## config.mk

```make
export PLATFORM = asap7
export DESIGN_NAME = branch_predictor_flat
export DESIGN_NICKNAME = d
export VERILOG_FILES = /design/src/rtl/branch_predictor_if.sv /design/src/rtl/branch_predictor.sv /design/src/flat_wrapper.sv
export SDC_FILE = /design/constraint.sdc
export NUM_CORES = 1
export LEC_CHECK = 0
export BUFFER_PORTS_ARGS = -buffer_cell BUFx3_ASAP7_75t_R
export CAP_MARGIN = 10
export CORE_MARGIN = 1.2
export CORE_UTILIZATION = 45
export CORNER = BC
export CTS_CLUSTER_DIAMETER = 5
export DETAILED_ROUTE_END_ITERATION = 10
export GPL_TIMING_DRIVEN = 0
export PLACE_DENSITY = 0.67
export SLEW_MARGIN = 20
export SYNTH_ARGS = -nofsm -noshare
export SYNTH_HDL_FRONTEND = slang
export SYNTH_SLANG_ARGS = --single-unit
```

## constraint.sdc

```tcl
# times in ps, capacitances in fF
create_clock -name clk_i -period 380 [get_ports clk_i]
set_clock_uncertainty 20 [all_clocks]
set_input_delay 19 -clock clk_i [delete_from_list [all_inputs] [get_ports clk_i]]
set_output_delay 19 -clock clk_i [all_outputs]
set_load 5 [all_outputs]
```

## src/rtl/branch_predictor_if.sv

```systemverilog
// Fetch/execute-side signal bundle between the core pipeline and the bimodal branch predictor.
// The master modport is the pipeline; the slave modport is the predictor.
interface branch_predictor_if #(
    parameter int DATA_WIDTH = 32
);
    logic [DATA_WIDTH-1:0] PCF_i;
    logic                  PredTakenF_o;
    logic                  BranchE_i;
    logic [DATA_WIDTH-1:0] PCE_i;
    logic                  BranchTaken_i;
    logic                  PredTakenE_i;
    logic [DATA_WIDTH-1:0] BranchTargetE_i;
    logic [DATA_WIDTH-1:0] PCPlus4E_i;
    logic                  Mispredict_o;
    logic [DATA_WIDTH-1:0] RedirectPC_o;
    logic                  FlushD_o;
    logic                  FlushE_o;
    logic [31:0]           BranchCount_o;
    logic [31:0]           MispredCount_o;

    modport master (
        output PCF_i, BranchE_i, PCE_i, BranchTaken_i, PredTakenE_i,
               BranchTargetE_i, PCPlus4E_i,
        input  PredTakenF_o, Mispredict_o, RedirectPC_o, FlushD_o, FlushE_o,
               BranchCount_o, MispredCount_o
    );

    modport slave (
        input  PCF_i, BranchE_i, PCE_i, BranchTaken_i, PredTakenE_i,
               BranchTargetE_i, PCPlus4E_i,
        output PredTakenF_o, Mispredict_o, RedirectPC_o, FlushD_o, FlushE_o,
               BranchCount_o, MispredCount_o
    );
endinterface

```

## src/rtl/branch_predictor.sv

```systemverilog
// Bimodal predictor: PC-indexed table of 2-bit saturating counters, plus a one-cycle
// misprediction recovery FSM that redirects fetch, flushes D/E and keeps branch statistics.
module branch_predictor #(
    parameter int DATA_WIDTH  = 32,
    parameter int BHT_ENTRIES = 64
) (
    input  logic               clk_i,
    input  logic               rst_n_i,
    branch_predictor_if.slave  bus
);
    localparam int INDEX_BITS = $clog2(BHT_ENTRIES);

    typedef enum logic {
        IDLE,
        RECOVER
    } state_e;

    state_e                  state_q, state_d;
    logic [1:0]              bht_q [BHT_ENTRIES];
    logic [31:0]             branchCount_q, branchCount_d;
    logic [31:0]             mispredCount_q, mispredCount_d;

    logic [INDEX_BITS-1:0]   pcfIdx;
    logic [INDEX_BITS-1:0]   pceIdx;
    logic                    resolveValid;
    logic                    mispredict;
    logic [1:0]              ctrCur;
    logic [1:0]              ctrNext;
    logic [DATA_WIDTH-1:0]   redirectPc;

    assign pcfIdx = bus.PCF_i[INDEX_BITS+1:2];
    assign pceIdx = bus.PCE_i[INDEX_BITS+1:2];

    // Gating with rst_n_i keeps the redirect outputs quiet while reset is held.
    assign resolveValid = bus.BranchE_i && (state_q == IDLE) && rst_n_i;
    assign mispredict   = resolveValid && (bus.BranchTaken_i != bus.PredTakenE_i);
    assign ctrCur       = bht_q[pceIdx];

    always_comb begin
        ctrNext = ctrCur;
        if (bus.BranchTaken_i) begin
            if (ctrCur != 2'b11) ctrNext = ctrCur + 2'b01;
        end else begin
            if (ctrCur != 2'b00) ctrNext = ctrCur - 2'b01;
        end
    end

    always_comb begin
        redirectPc = '0;
        if (mispredict) begin
            redirectPc = bus.BranchTaken_i ? bus.BranchTargetE_i : bus.PCPlus4E_i;
        end
    end

    always_comb begin
        state_d = state_q;
        case (state_q)
            IDLE:    if (mispredict) state_d = RECOVER;
            RECOVER: state_d = IDLE;
            default: state_d = IDLE;
        endcase
    end

    always_comb begin
        branchCount_d  = branchCount_q;
        mispredCount_d = mispredCount_q;
        if (resolveValid && (branchCount_q != 32'hFFFF_FFFF)) begin
            branchCount_d = branchCount_q + 32'd1;
        end
        if (mispredict && (mispredCount_q != 32'hFFFF_FFFF)) begin
            mispredCount_d = mispredCount_q + 32'd1;
        end
    end

    always_ff @(posedge clk_i or negedge rst_n_i) begin
        if (!rst_n_i) begin
            state_q        <= IDLE;
            branchCount_q  <= '0;
            mispredCount_q <= '0;
        end else begin
            state_q        <= state_d;
            branchCount_q  <= branchCount_d;
            mispredCount_q <= mispredCount_d;
        end
    end

    // Fetch reads bht_q combinationally, so a same-cycle update is seen only after the edge.
    always_ff @(posedge clk_i or negedge rst_n_i) begin
        if (!rst_n_i) begin
            for (int i = 0; i < BHT_ENTRIES; i++) begin
                bht_q[i] <= 2'b01;
            end
        end else if (resolveValid) begin
            bht_q[pceIdx] <= ctrNext;
        end
    end

    assign bus.PredTakenF_o   = bht_q[pcfIdx][1];
    assign bus.Mispredict_o   = mispredict;
    assign bus.FlushD_o       = mispredict;
    assign bus.FlushE_o       = mispredict;
    assign bus.RedirectPC_o   = redirectPc;
    assign bus.BranchCount_o  = branchCount_q;
    assign bus.MispredCount_o = mispredCount_q;
endmodule

```

## src/flat_wrapper.sv

```systemverilog
// flat-port wrapper written by rule: the top's interface ports become plain ports
module branch_predictor_flat 
#(
    parameter int DATA_WIDTH  = 32,
    parameter int BHT_ENTRIES = 64
)
  (clk_i, rst_n_i, bus_PCF_i, bus_BranchE_i, bus_PCE_i, bus_BranchTaken_i, bus_PredTakenE_i, bus_BranchTargetE_i, bus_PCPlus4E_i, bus_PredTakenF_o, bus_Mispredict_o, bus_RedirectPC_o, bus_FlushD_o, bus_FlushE_o, bus_BranchCount_o, bus_MispredCount_o);
  branch_predictor_if #(.DATA_WIDTH(DATA_WIDTH)) bus_i ();
  input  logic clk_i;
  input  logic rst_n_i;
  input wire logic [$bits(bus_i.PCF_i)-1:0] bus_PCF_i;
  input wire logic [$bits(bus_i.BranchE_i)-1:0] bus_BranchE_i;
  input wire logic [$bits(bus_i.PCE_i)-1:0] bus_PCE_i;
  input wire logic [$bits(bus_i.BranchTaken_i)-1:0] bus_BranchTaken_i;
  input wire logic [$bits(bus_i.PredTakenE_i)-1:0] bus_PredTakenE_i;
  input wire logic [$bits(bus_i.BranchTargetE_i)-1:0] bus_BranchTargetE_i;
  input wire logic [$bits(bus_i.PCPlus4E_i)-1:0] bus_PCPlus4E_i;
  output wire logic [$bits(bus_i.PredTakenF_o)-1:0] bus_PredTakenF_o;
  output wire logic [$bits(bus_i.Mispredict_o)-1:0] bus_Mispredict_o;
  output wire logic [$bits(bus_i.RedirectPC_o)-1:0] bus_RedirectPC_o;
  output wire logic [$bits(bus_i.FlushD_o)-1:0] bus_FlushD_o;
  output wire logic [$bits(bus_i.FlushE_o)-1:0] bus_FlushE_o;
  output wire logic [$bits(bus_i.BranchCount_o)-1:0] bus_BranchCount_o;
  output wire logic [$bits(bus_i.MispredCount_o)-1:0] bus_MispredCount_o;
  assign bus_i.PCF_i = bus_PCF_i;
  assign bus_i.BranchE_i = bus_BranchE_i;
  assign bus_i.PCE_i = bus_PCE_i;
  assign bus_i.BranchTaken_i = bus_BranchTaken_i;
  assign bus_i.PredTakenE_i = bus_PredTakenE_i;
  assign bus_i.BranchTargetE_i = bus_BranchTargetE_i;
  assign bus_i.PCPlus4E_i = bus_PCPlus4E_i;
  assign bus_PredTakenF_o = bus_i.PredTakenF_o;
  assign bus_Mispredict_o = bus_i.Mispredict_o;
  assign bus_RedirectPC_o = bus_i.RedirectPC_o;
  assign bus_FlushD_o = bus_i.FlushD_o;
  assign bus_FlushE_o = bus_i.FlushE_o;
  assign bus_BranchCount_o = bus_i.BranchCount_o;
  assign bus_MispredCount_o = bus_i.MispredCount_o;
  branch_predictor #(.DATA_WIDTH(DATA_WIDTH), .BHT_ENTRIES(BHT_ENTRIES)) u_core (.clk_i(clk_i), .rst_n_i(rst_n_i), .bus(bus_i));
endmodule
```

==> results.py, run 1 <==
metrics = {
    "synth": {
        "ys_seq_area_share_pct": 40.7,
        "avgSynthCellArea_um2": 0.130,
        "synth_fa_ha_area_share_pct": 0.162,
        "synth_comb_area_leader": "simple AND/OR/NAND/NOR gates",
        "synth-compound-area-share_pct": 19.0,
        "syn-cell-area_um2": 180,
        "yosys_warnings": 1,
        "synthCells": 1387,
        "ys_ff_latch": 193,
        "synth-simple-area-share_pct": 27.4,
        "synth_cell_types": 29,
        "synth_xor_xnor_area_share_pct": 4.73,
    },
    "clocking": {
        "cts_sinks": 193,
        "cts_buffer_depth": 2,
        "cts_buffers": 17,
        "path_clk_slew_ps": 15,
        "cts_tree": "done",
        "cts-htree-levels": 4,
        "root_buffer": "BUFx4",
        "clk_latency_ps": 72,
    },
    "sta": {
        "worst_pin_slew_ps": 160,
        "fin_crit_sh_pct": 89.0,
        "fmax_ghz": 2.96,
        "rsz0062_at_grt": "no",
        "hold_violations": 0,
        "drv_slew": 0,
        "fin_ws_ps": 41.7,
        "relSlewSlack_pct": 50.1,
        "setup_violations": 0,
        "min_period_ps": 338,
        "hold_ws_ps": 5.10,
    },
    "floorplan": {
        "fp.dieW_um": 22.4,
        "io_pins": 233,
        "start_util_pct": 45.8,
        "die_h_um": 22.4,
        "placementRows": 73,
        "core-area_um2": 393,
        "fp.dieArea_um2": 501,
    },
    "placed_design": {
        "post-dp-hpwl_um": 3630,
        "io_buffers": 173,
        "gp_congestion": 0.593,
        "postPlaceCellArea_um2": 209,
        "preCtsSetupSlack_ps": 3.71,
    },
    "worst_setup_path": {
        "critPathLaunchType": "input port",
        "cp.required_ps": 341,
        "crit_buf_inv": 10,
        "critPathTopFamily": "buffers and inverters",
        "worstPathArrival_ps": 299,
        "reg2reg_depth": 8,
        "worst_r2r_endpoint": "u_core.bus.MispredCount_o[17]",
        "crit_path_end_kind": "output pin",
        "path_cells": "BUFx2, BUFx2, BUFx6f, BUFx2, BUFx2, BUFx2, BUFx24, AND3x1, BUFx6f, AND2x4, BUFx4, AND2x2, BUFx3",
        "slowest_stage": "AND3x1",
        "r2r_setup_slack_ps": 54,
        "critical_path_class": "input port to output pin",
        "critPathMaxFanout": 63,
        "r2r-start": "u_core.bus.MispredCount_o[14]",
        "cpPeakStageDelay_ps": 31,
        "crit_top_cell": "BUFx2",
    },
    "grt": {
        "grt_pass1_wl_um": 7260,
        "grt_usage_pct": 11.5,
        "overflow": 0,
        "grt_pass1_vias": 12800,
        "grt_max_degree": 73,
    },
    "drt": {
        "antenna_left": 0,
        "post_drt_wl_per_cell_um": 2.50,
        "drt_wl_total_um": 4900,
        "drt_iter0_markers": 372,
        "via_count": 14300,
        "viasPerCell": 7.28,
        "drtPass1Iterations": 4,
        "drc_errors": 0,
    },
    "pwr": {
        "power_density_mw_per_mm2": 9600,
        "total_power_mw": 2.10,
        "vdd_drop_max_mv": 3.30,
        "p_leak_nw": 132,
    },
    "worst_hold_path": {
        "hold-path-endpoint": "u_core.bus.BranchCount_o[0]",
        "min_path_type": "input port to register",
        "hold-path-cell-count": 6,
        "worstHoldStart": "bus_BranchE_i",
    },
    "finish": {
        "fillers": 2178,
        "utilization_pct": 55.6,
        "drive_above_1_share_pct": 41.4,
        "nNetsFinal": 1937,
        "antenna_cells": 0,
        "design_area_um2": 218,
        "final_cell_mix": "DFFASRHQNx1, TIEHIx1, BUFx3",
        "area_delta_synth_final_pct": 21.6,
    },
    "job": {
        "maxCapViolations": 0,
    },
    "status": {
        "status": "finished, final reports clean",
    },
}
-- cell usage after synthesis --
cell type	instances	area share, %
AND2x2	122	5.9
AND3x1	49	2.4
AND3x2	1	0.057
AND4x1	2	0.11
AND5x1	1	0.065
AO21x1	149	7.3
AO32x1	4	0.26
AO33x2	1	0.081
AOI21x1	1	0.065
BUFx2	59	2.4
BUFx3	11	0.54
BUFx6f	14	1.1
DFFASRHQNx1	193	41
INVx1	159	3.9
MAJx3	2	0.16
NAND2x1	157	7.6
NAND3x1	1	0.089
NOR2x1	77	3.7
OA211x2	91	5.9
OA21x2	84	4.8
OA31x2	1	0.12
OAI21x1	9	0.58
OR2x2	71	3.5
OR3x1	47	2.3
OR4x1	14	0.79
OR5x1	13	0.84
TIEHIx1	1	0.024
XNOR2x2	52	4.6
XOR2x2	1	0.089
-- area by class of cell --
type                    count  area (µm²)  area share [%]
plain buffers              84        7.68            3.52
clock buffers              18        3.60            1.65
clock inverters            14        3.24            1.48
inverters                 159        6.95            3.18
multi-input cells         951        92.7            42.4
flip-flops and latches    193        73.2            33.5
well taps                 146        4.26            1.95
tie cells                 193        8.44            3.86
repair buffers            205        18.5            8.46
-- worst max path at each step --
stage | end | cells after the start | slack [ps] | startpoint
floorplan | u_core.bus.MispredCount_o[20] | 8 | 72 | u_core.bus.MispredCount_o[14]
finish | bus_RedirectPC_o[23] | 13 | 42 | rst_n_i
CTS | bus_RedirectPC_o[28] | 14 | 8 | rst_n_i
global placement | u_core.bus.MispredCount_o[30] | 9 | -137 | rst_n_i
detailed placement | u_core.bus.MispredCount_o[17] | 11 | 4 | rst_n_i
global route | bus_RedirectPC_o[23] | 13 | 30 | rst_n_i
-- what timing repair did --
item,CTS,global route
gates resized for setup,0,19
setup endpoints to repair,0,33
setup buffers,0,5
hold buffers,22,1
hold endpoints to repair,167,1
-- power by group --
part	internal, mW	switching [mW]
sequential	0.723	0.0803
clock	0.303	0.344
combinational	0.326	0.321
total	1.35	0.746
-- cell families (layout without fill, tap and decap cells) --
family,Yosys count,after routing
simple gates,555,556
buf+inv,243,480
compound gates,340,340
flops,193,193
fa+ha+maj,2,2
other cells,1,193
xor+xnor,53,53
-- metal layers --
layer  GRT usage, %  wire, µm
M6                0         0
M2             27.2      1760
M5             2.93       174
M4             3.60       610
M3             22.8      2360
M7                0         0
-- stage by stage --
| stage | std cells | setup TNS (ps) |
|---|---|---|
| final | 1963 | 0 |
| after CTS | 1955 | 0 |
| after global routing | 1963 | 0 |
| after floorplan | 1579 | 0 |
| after detailed placement | 1901 | 0 |
| after global placement | 1898 | -17827 |
-- sequential cells by signal, summed over array words and instances, names as in the netlist --
signal / flops
u_core.bht_q: 128
u_core.bus.BranchCount_o: 32
u_core.bus.MispredCount_o: 32
u_core.state_q: 1
-- worst min-delay path: stages --
cell	delay, ps
BUFx2	10
BUFx3	12
AND3x1	13
BUFx6f	14
OA31x2	21
XNOR2x2	19
(Power assumes the default switching activity.)
==> inputs of run 2 (changes only) <==
Settings changed: PLACE_DENSITY 0.67 to not set, PLACE_DENSITY_LB_ADDON set to 0.25.
==> run 2 against run 1 <==
Compared with the run above:
- sequential power is essentially flat
- power decreased by 1.2%
- non-clock buffer count increased by 1
- flip-flop and latch count is the same
- worst hold slack got worse by 2.4 ps
- global-route usage is essentially flat
- wire length down 0.69%
- die area is the same
- count of clock-buffer cells in the layout did not move
- maximum frequency shrank 7.9%
- via count about the same
- final cell count unchanged
==> results.py, run 2 (same netlist as run 1, synthesis figures left out) <==
metrics = {
    "pwr": {
        "p_int_mw": 1.33,
        "p_sw_mw": 0.740,
        "vdd_drop_max_mv": 4.59,
        "total_power_mw": 2.07,
        "pwr-share-clk_pct": 30.1,
        "pwr-share-comb_pct": 31.2,
        "power_density_mw_per_mm2": 9550,
        "p_leak_nw": 130,
        "p_sw_share_pct": 35.7,
        "pwr-share-seq_pct": 38.7,
    },
    "sta": {
        "worst_pin_slew_ps": 196,
        "relSlewSlack_pct": 38.9,
        "drv_slew": 0,
        "hold_ws_ps": 2.68,
        "min_period_ps": 367,
        "rsz0062_at_grt": "no",
        "fin_crit_sh_pct": 96.6,
        "hold_violations": 0,
        "fmax_ghz": 2.72,
        "setup_violations": 0,
    },
    "finish": {
        "final_cell_mix": "DFFASRHQNx1, TIEHIx1, BUFx3",
        "regMostFlops": "u_core.bht_q",
        "fillers": 2138,
        "design_area_um2": 217,
        "drive_above_1_share_pct": 41.2,
        "nNetsFinal": 1937,
        "antenna_cells": 0,
        "largest_reg_flops": 128,
        "area_delta_synth_final_pct": 20.7,
        "fin_cells": 1963,
    },
    "floorplan": {
        "fp.dieW_um": 22.4,
        "die_h_um": 22.4,
        "core-area_um2": 393,
        "io_pins": 233,
        "start_util_pct": 45.8,
        "placementRows": 73,
        "fp.dieArea_um2": 501,
    },
    "worst_hold_path": {
        "hold-path-endpoint": "u_core.bht_q[127]",
        "hold-path-cell-count": 6,
        "worstHoldStart": "bus_PCE_i[5]",
        "min_path_type": "input port to register",
    },
    "grt": {
        "grt_max_degree": 60,
        "overflow": 0,
        "grt_pass1_wl_um": 7210,
        "grt_pass1_vias": 12700,
        "grt_usage_pct": 11.5,
    },
    "drt": {
        "antenna_left": 0,
        "drc_errors": 0,
        "drtPass1Iterations": 4,
        "drt_iter0_markers": 345,
        "drt_wl_total_um": 4870,
        "viasPerCell": 7.28,
        "via_count": 14300,
        "post_drt_wl_per_cell_um": 2.48,
    },
    "clocking": {
        "root_buffer": "BUFx4",
        "cts_buffers": 17,
        "cts-htree-levels": 4,
        "cts_sinks": 193,
        "path_clk_slew_ps": 16,
        "cts_tree": "done",
        "cts_setup_buffers": 0,
        "clk_latency_ps": 68,
        "cts_buffer_depth": 2,
    },
    "worst_setup_path": {
        "worstPathArrival_ps": 395,
        "r2r-start": "u_core.bus.MispredCount_o[14]",
        "cp.required_ps": 408,
        "crit_path_end_kind": "register",
        "reg2reg_depth": 8,
        "worst_r2r_endpoint": "u_core.bus.MispredCount_o[20]",
        "critPathMaxFanout": 59,
        "critical_path_class": "input port to register",
        "r2r_setup_slack_ps": 48,
        "critPathLaunchType": "input port",
    },
    "placed_design": {
        "place_inst": 1901,
        "io_buffers": 173,
        "gp_congestion": 0.599,
        "post-dp-hpwl_um": 3600,
        "postPlaceCellArea_um2": 209,
    },
    "job": {
        "maxCapViolations": 0,
    },
    "status": {
        "status": "finished, final reports clean",
    },
}
-- run 2: layer usage --
layer | wire (µm) | GRT usage (%)
M2 | 1770 | 26.8
M3 | 2330 | 22.7
M4 | 583 | 3.89
M5 | 184 | 3.08
M6 | 2 | 0
M7 | 0 | 0
-- run 2: worst max path at each step --
stage                                  start                       endpoint  slack (ps)  cells past startpoint
4_1_cts                              rst_n_i           bus_RedirectPC_o[24]          12                     15
3_5_place_dp                         rst_n_i  u_core.bus.MispredCount_o[30]         -18                     12
2_1_floorplan  u_core.bus.MispredCount_o[14]  u_core.bus.MispredCount_o[20]          72                      8
5_1_grt                              rst_n_i           bus_RedirectPC_o[24]           1                     15
6_report                             rst_n_i  u_core.bus.MispredCount_o[30]          13                     17
3_3_place_gp                         rst_n_i  u_core.bus.MispredCount_o[30]        -144                      9
-- run 2: worst max-delay path: stages --
cell	delay (ps)
BUFx2	11
BUFx6f	11
BUFx2	11
BUFx2	12
BUFx2	12
BUFx2	16
BUFx16f	17
BUFx16f	19
BUFx16f	17
AND3x1	29
BUFx3	22
AND2x4	21
AND4x1	30
AND4x1	34
AND5x1	37
NAND3x1	9
XNOR2x2	21
-- run 2: power groups by stage --
stage | clock network [mW] | logic (mW) | registers (mW)
6_report | 0.624 | 0.646 | 0.803
5_1_grt | 0.650 | 0.670 | 0.808
3_3_place_gp | 0 | 0.623 | 0.821
3_5_place_dp | 0 | 0.633 | 0.816
4_1_cts | 0.629 | 0.642 | 0.802
2_1_floorplan | 0 | 0.489 | 0.805
-- run 2: cell type report --
class / count / area (µm²) / area share (%)
multi-input cells: 950 / 92.3 / 42.6
flip-flops and latches: 193 / 73.2 / 33.7
repair buffers: 206 / 18.3 / 8.45
tie cells: 193 / 8.44 / 3.89
plain buffers: 84 / 7.33 / 3.38
inverters: 159 / 6.95 / 3.20
well taps: 146 / 4.26 / 1.96
clock buffers: 18 / 3.44 / 1.59
clock inverters: 14 / 2.74 / 1.26
-- run 2: per-stage QoR --
stage / worst slack [ps] / util, % / setup TNS (ps)
detailed placement: -18.3 / 53.1 / -89.8
floorplan: 72.4 / - / 0
CTS: 11.8 / 55.2 / 0
global route: 1.29 / 55.3 / 0
global placement: -144 / 52.8 / -18936
finish: 12.8 / 55.3 / 0
-- run 2: repair_timing --
action	in CTS	in global routing
endpoints found under the setup margin	0	35
hold buffers	29	1
hold endpoints to repair	187	1
resized for setup	0	3
==> inputs of run 3 (changes only) <==
Clock period 380 ps to 310 ps, I/O delays scaled along.
==> run 3 against run 2 <==
Compared with the run above:
- combinational power is 25% higher
- via count up 1.3%
- worst setup slack worse by 9.0 ps
- first-iteration DRC count down 1.2%
- sequential power is 22% higher
- power grew 23%
- clock power is 23% higher
- register-to-register slack got worse by 44 ps
- non-clock buffer count up 26
- sequential share of layout area decreased by 0.40 points
- largest cell class unchanged
==> results.py, run 3 (same netlist as run 1, synthesis figures left out) <==
metrics = {
    "status": {
        "status": "finished, final reports clean",
    },
    "grt": {
        "overflow": 0,
        "grt_pass1_wl_um": 7200,
        "grt_pass1_vias": 12700,
        "grt_usage_pct": 11.5,
        "grt_max_degree": 53,
    },
    "clocking": {
        "cts_buffers": 17,
        "cts_sinks": 193,
        "root_buffer": "BUFx4",
        "cts_tree": "done",
        "cts_buffer_depth": 2,
        "cts-htree-levels": 4,
        "clk_latency_ps": 67,
        "path_clk_slew_ps": 14,
    },
    "finish": {
        "final_common_cell": "BUFx3",
        "design_area_um2": 220,
        "drive_above_1_share_pct": 42.3,
        "final_cell_mix": "BUFx3, DFFASRHQNx1, TIEHIx1",
        "largest_reg_flops": 128,
        "utilization_pct": 55.9,
        "regMostFlops": "u_core.bht_q",
        "antenna_cells": 0,
        "nNetsFinal": 1963,
        "area_delta_synth_final_pct": 22.2,
    },
    "drt": {
        "drtPass1Iterations": 4,
        "drt_wl_total_um": 4860,
        "antenna_left": 0,
        "drt_iter0_markers": 341,
        "viasPerCell": 7.28,
        "via_count": 14500,
        "drc_errors": 0,
        "post_drt_wl_per_cell_um": 2.44,
    },
    "pwr": {
        "power_density_mw_per_mm2": 11600,
        "p_int_mw": 1.65,
        "pwr-share-seq_pct": 38.5,
        "pwr-share-clk_pct": 29.9,
        "p_sw_mw": 0.909,
        "pwr-share-comb_pct": 31.6,
        "vdd_drop_max_mv": 5.61,
        "p_leak_nw": 134,
        "p_sw_share_pct": 35.5,
    },
    "worst_hold_path": {
        "min_path_type": "input port to async pin",
    },
    "worst_setup_path": {
        "worstPathArrival_ps": 348,
        "critPathLaunchType": "register",
        "cp.required_ps": 352,
        "critical_path_class": "register to register",
        "crit_path_end_kind": "register",
        "critPathMaxFanout": 10,
    },
    "sta": {
        "fin_crit_sh_pct": 98.8,
        "drv_slew": 0,
        "rsz0062_at_grt": "yes",
        "min_period_ps": 306,
        "hold_violations": 0,
        "worst_pin_slew_ps": 249,
        "fmax_ghz": 3.27,
        "relSlewSlack_pct": 22.1,
        "setup_violations": 0,
    },
    "job": {
        "maxCapViolations": 0,
    },
    "floorplan": {
        "fp.dieArea_um2": 501,
        "fp.dieW_um": 22.4,
        "die_h_um": 22.4,
        "io_pins": 233,
        "core-area_um2": 393,
        "placementRows": 73,
        "start_util_pct": 45.8,
    },
    "placed_design": {
        "io_buffers": 173,
        "postPlaceCellArea_um2": 209,
        "gp_congestion": 0.599,
        "post-dp-hpwl_um": 3600,
    },
}
-- run 3: changes by cell type in the layout (fill, tap and decap cells not counted) --
cell     change
OR3x1        -2
AND4x2       +2
NAND2x2      +1
BUFx3       +20
AND4x1       -2
NAND2x1      -1
BUFx8        +2
BUFx2        +3
OR3x2        +2
BUFx6f       +1
-- run 3: worst paths after layout --
check	from	endpoint	slack [ps]	cells past startpoint
setup / recovery	u_core.bht_q[45]	u_core.bht_q[63]	4	10
hold / removal	rst_n_i	u_core.bht_q[45]	2	5
max in group asynchronous	rst_n_i	u_core.bht_q[72]	83	7
hold reg to reg	u_core.bus.BranchCount_o[31]	u_core.bus.BranchCount_o[31]	21	1
setup reg to reg	u_core.bht_q[45]	u_core.bht_q[63]	4	10
min in group clk_i	bus_BranchTaken_i	u_core.bht_q[122]	3	4
-- run 3: metal layers --
metal,wire (µm),vias up,track usage (%)
M3,2320,1113,22.6
M1,-,5238,-
M4,589,179,3.76
M5,170,6,2.88
M2,1770,7934,27.0
M6,4,2,0
M7,1,-,0.0335
-- run 3: worst max-delay path, cell delays in order (launching register included) --
cell and delay [ps]:
DFFASRHQNx1 54, NAND2x1 8, OA211x2 26, OA21x2 18
OA21x2 17, OR5x1 29, OR4x1 32, MAJx3 40
BUFx6f 22, OA21x2 18, BUFx2 13
-- run 3: per-stage QoR --
step	hold slack [ps]	setup TNS, ps	setup slack, ps	cells	power (mW)
2_1_floorplan	-30.3	0	2.36	1579	1.59
3_3_place_gp	19.2	-34330	-210	1898	1.77
3_5_place_dp	-2.83	-5981	-84.8	1901	1.78
4_1_cts	0.349	0	0.172	1974	2.54
5_1_grt	1.56	-0.149	-0.149	1989	2.63
6_report	2.37	0	3.83	1989	2.56
-- run 3: layout make-up --
class                           count  area [µm²]
Clock inverter                     14        2.74
Fill cell                        2127         173
Multi-Input combinational cell    950        92.5
Inverter                          159        6.95
Sequential cell                   193        73.2
Buffer                             84        7.39
Tap cell                          146        4.26
Tie cell                          193        8.44
Timing Repair Buffer              232        20.7
Clock buffer                       18        3.44
-- run 3: repair_timing --
action	CTS	global route
endpoints found under the setup margin	52	37
pin swaps	4	13
hold buffers	32	1
resized for setup	6	4
cloned	2	0
hold endpoints to repair	218	3
setup buffers	7	14
-- run 3: power by group through the flow --
stage	clock, mW	combinational, mW	sequential (mW)
final	0.766	0.808	0.983
after floorplan	0	0.600	0.987
after CTS	0.771	0.789	0.984
after detailed placement	0	0.775	1.00
after global placement	0	0.763	1.01
after global routing	0.798	0.839	0.988
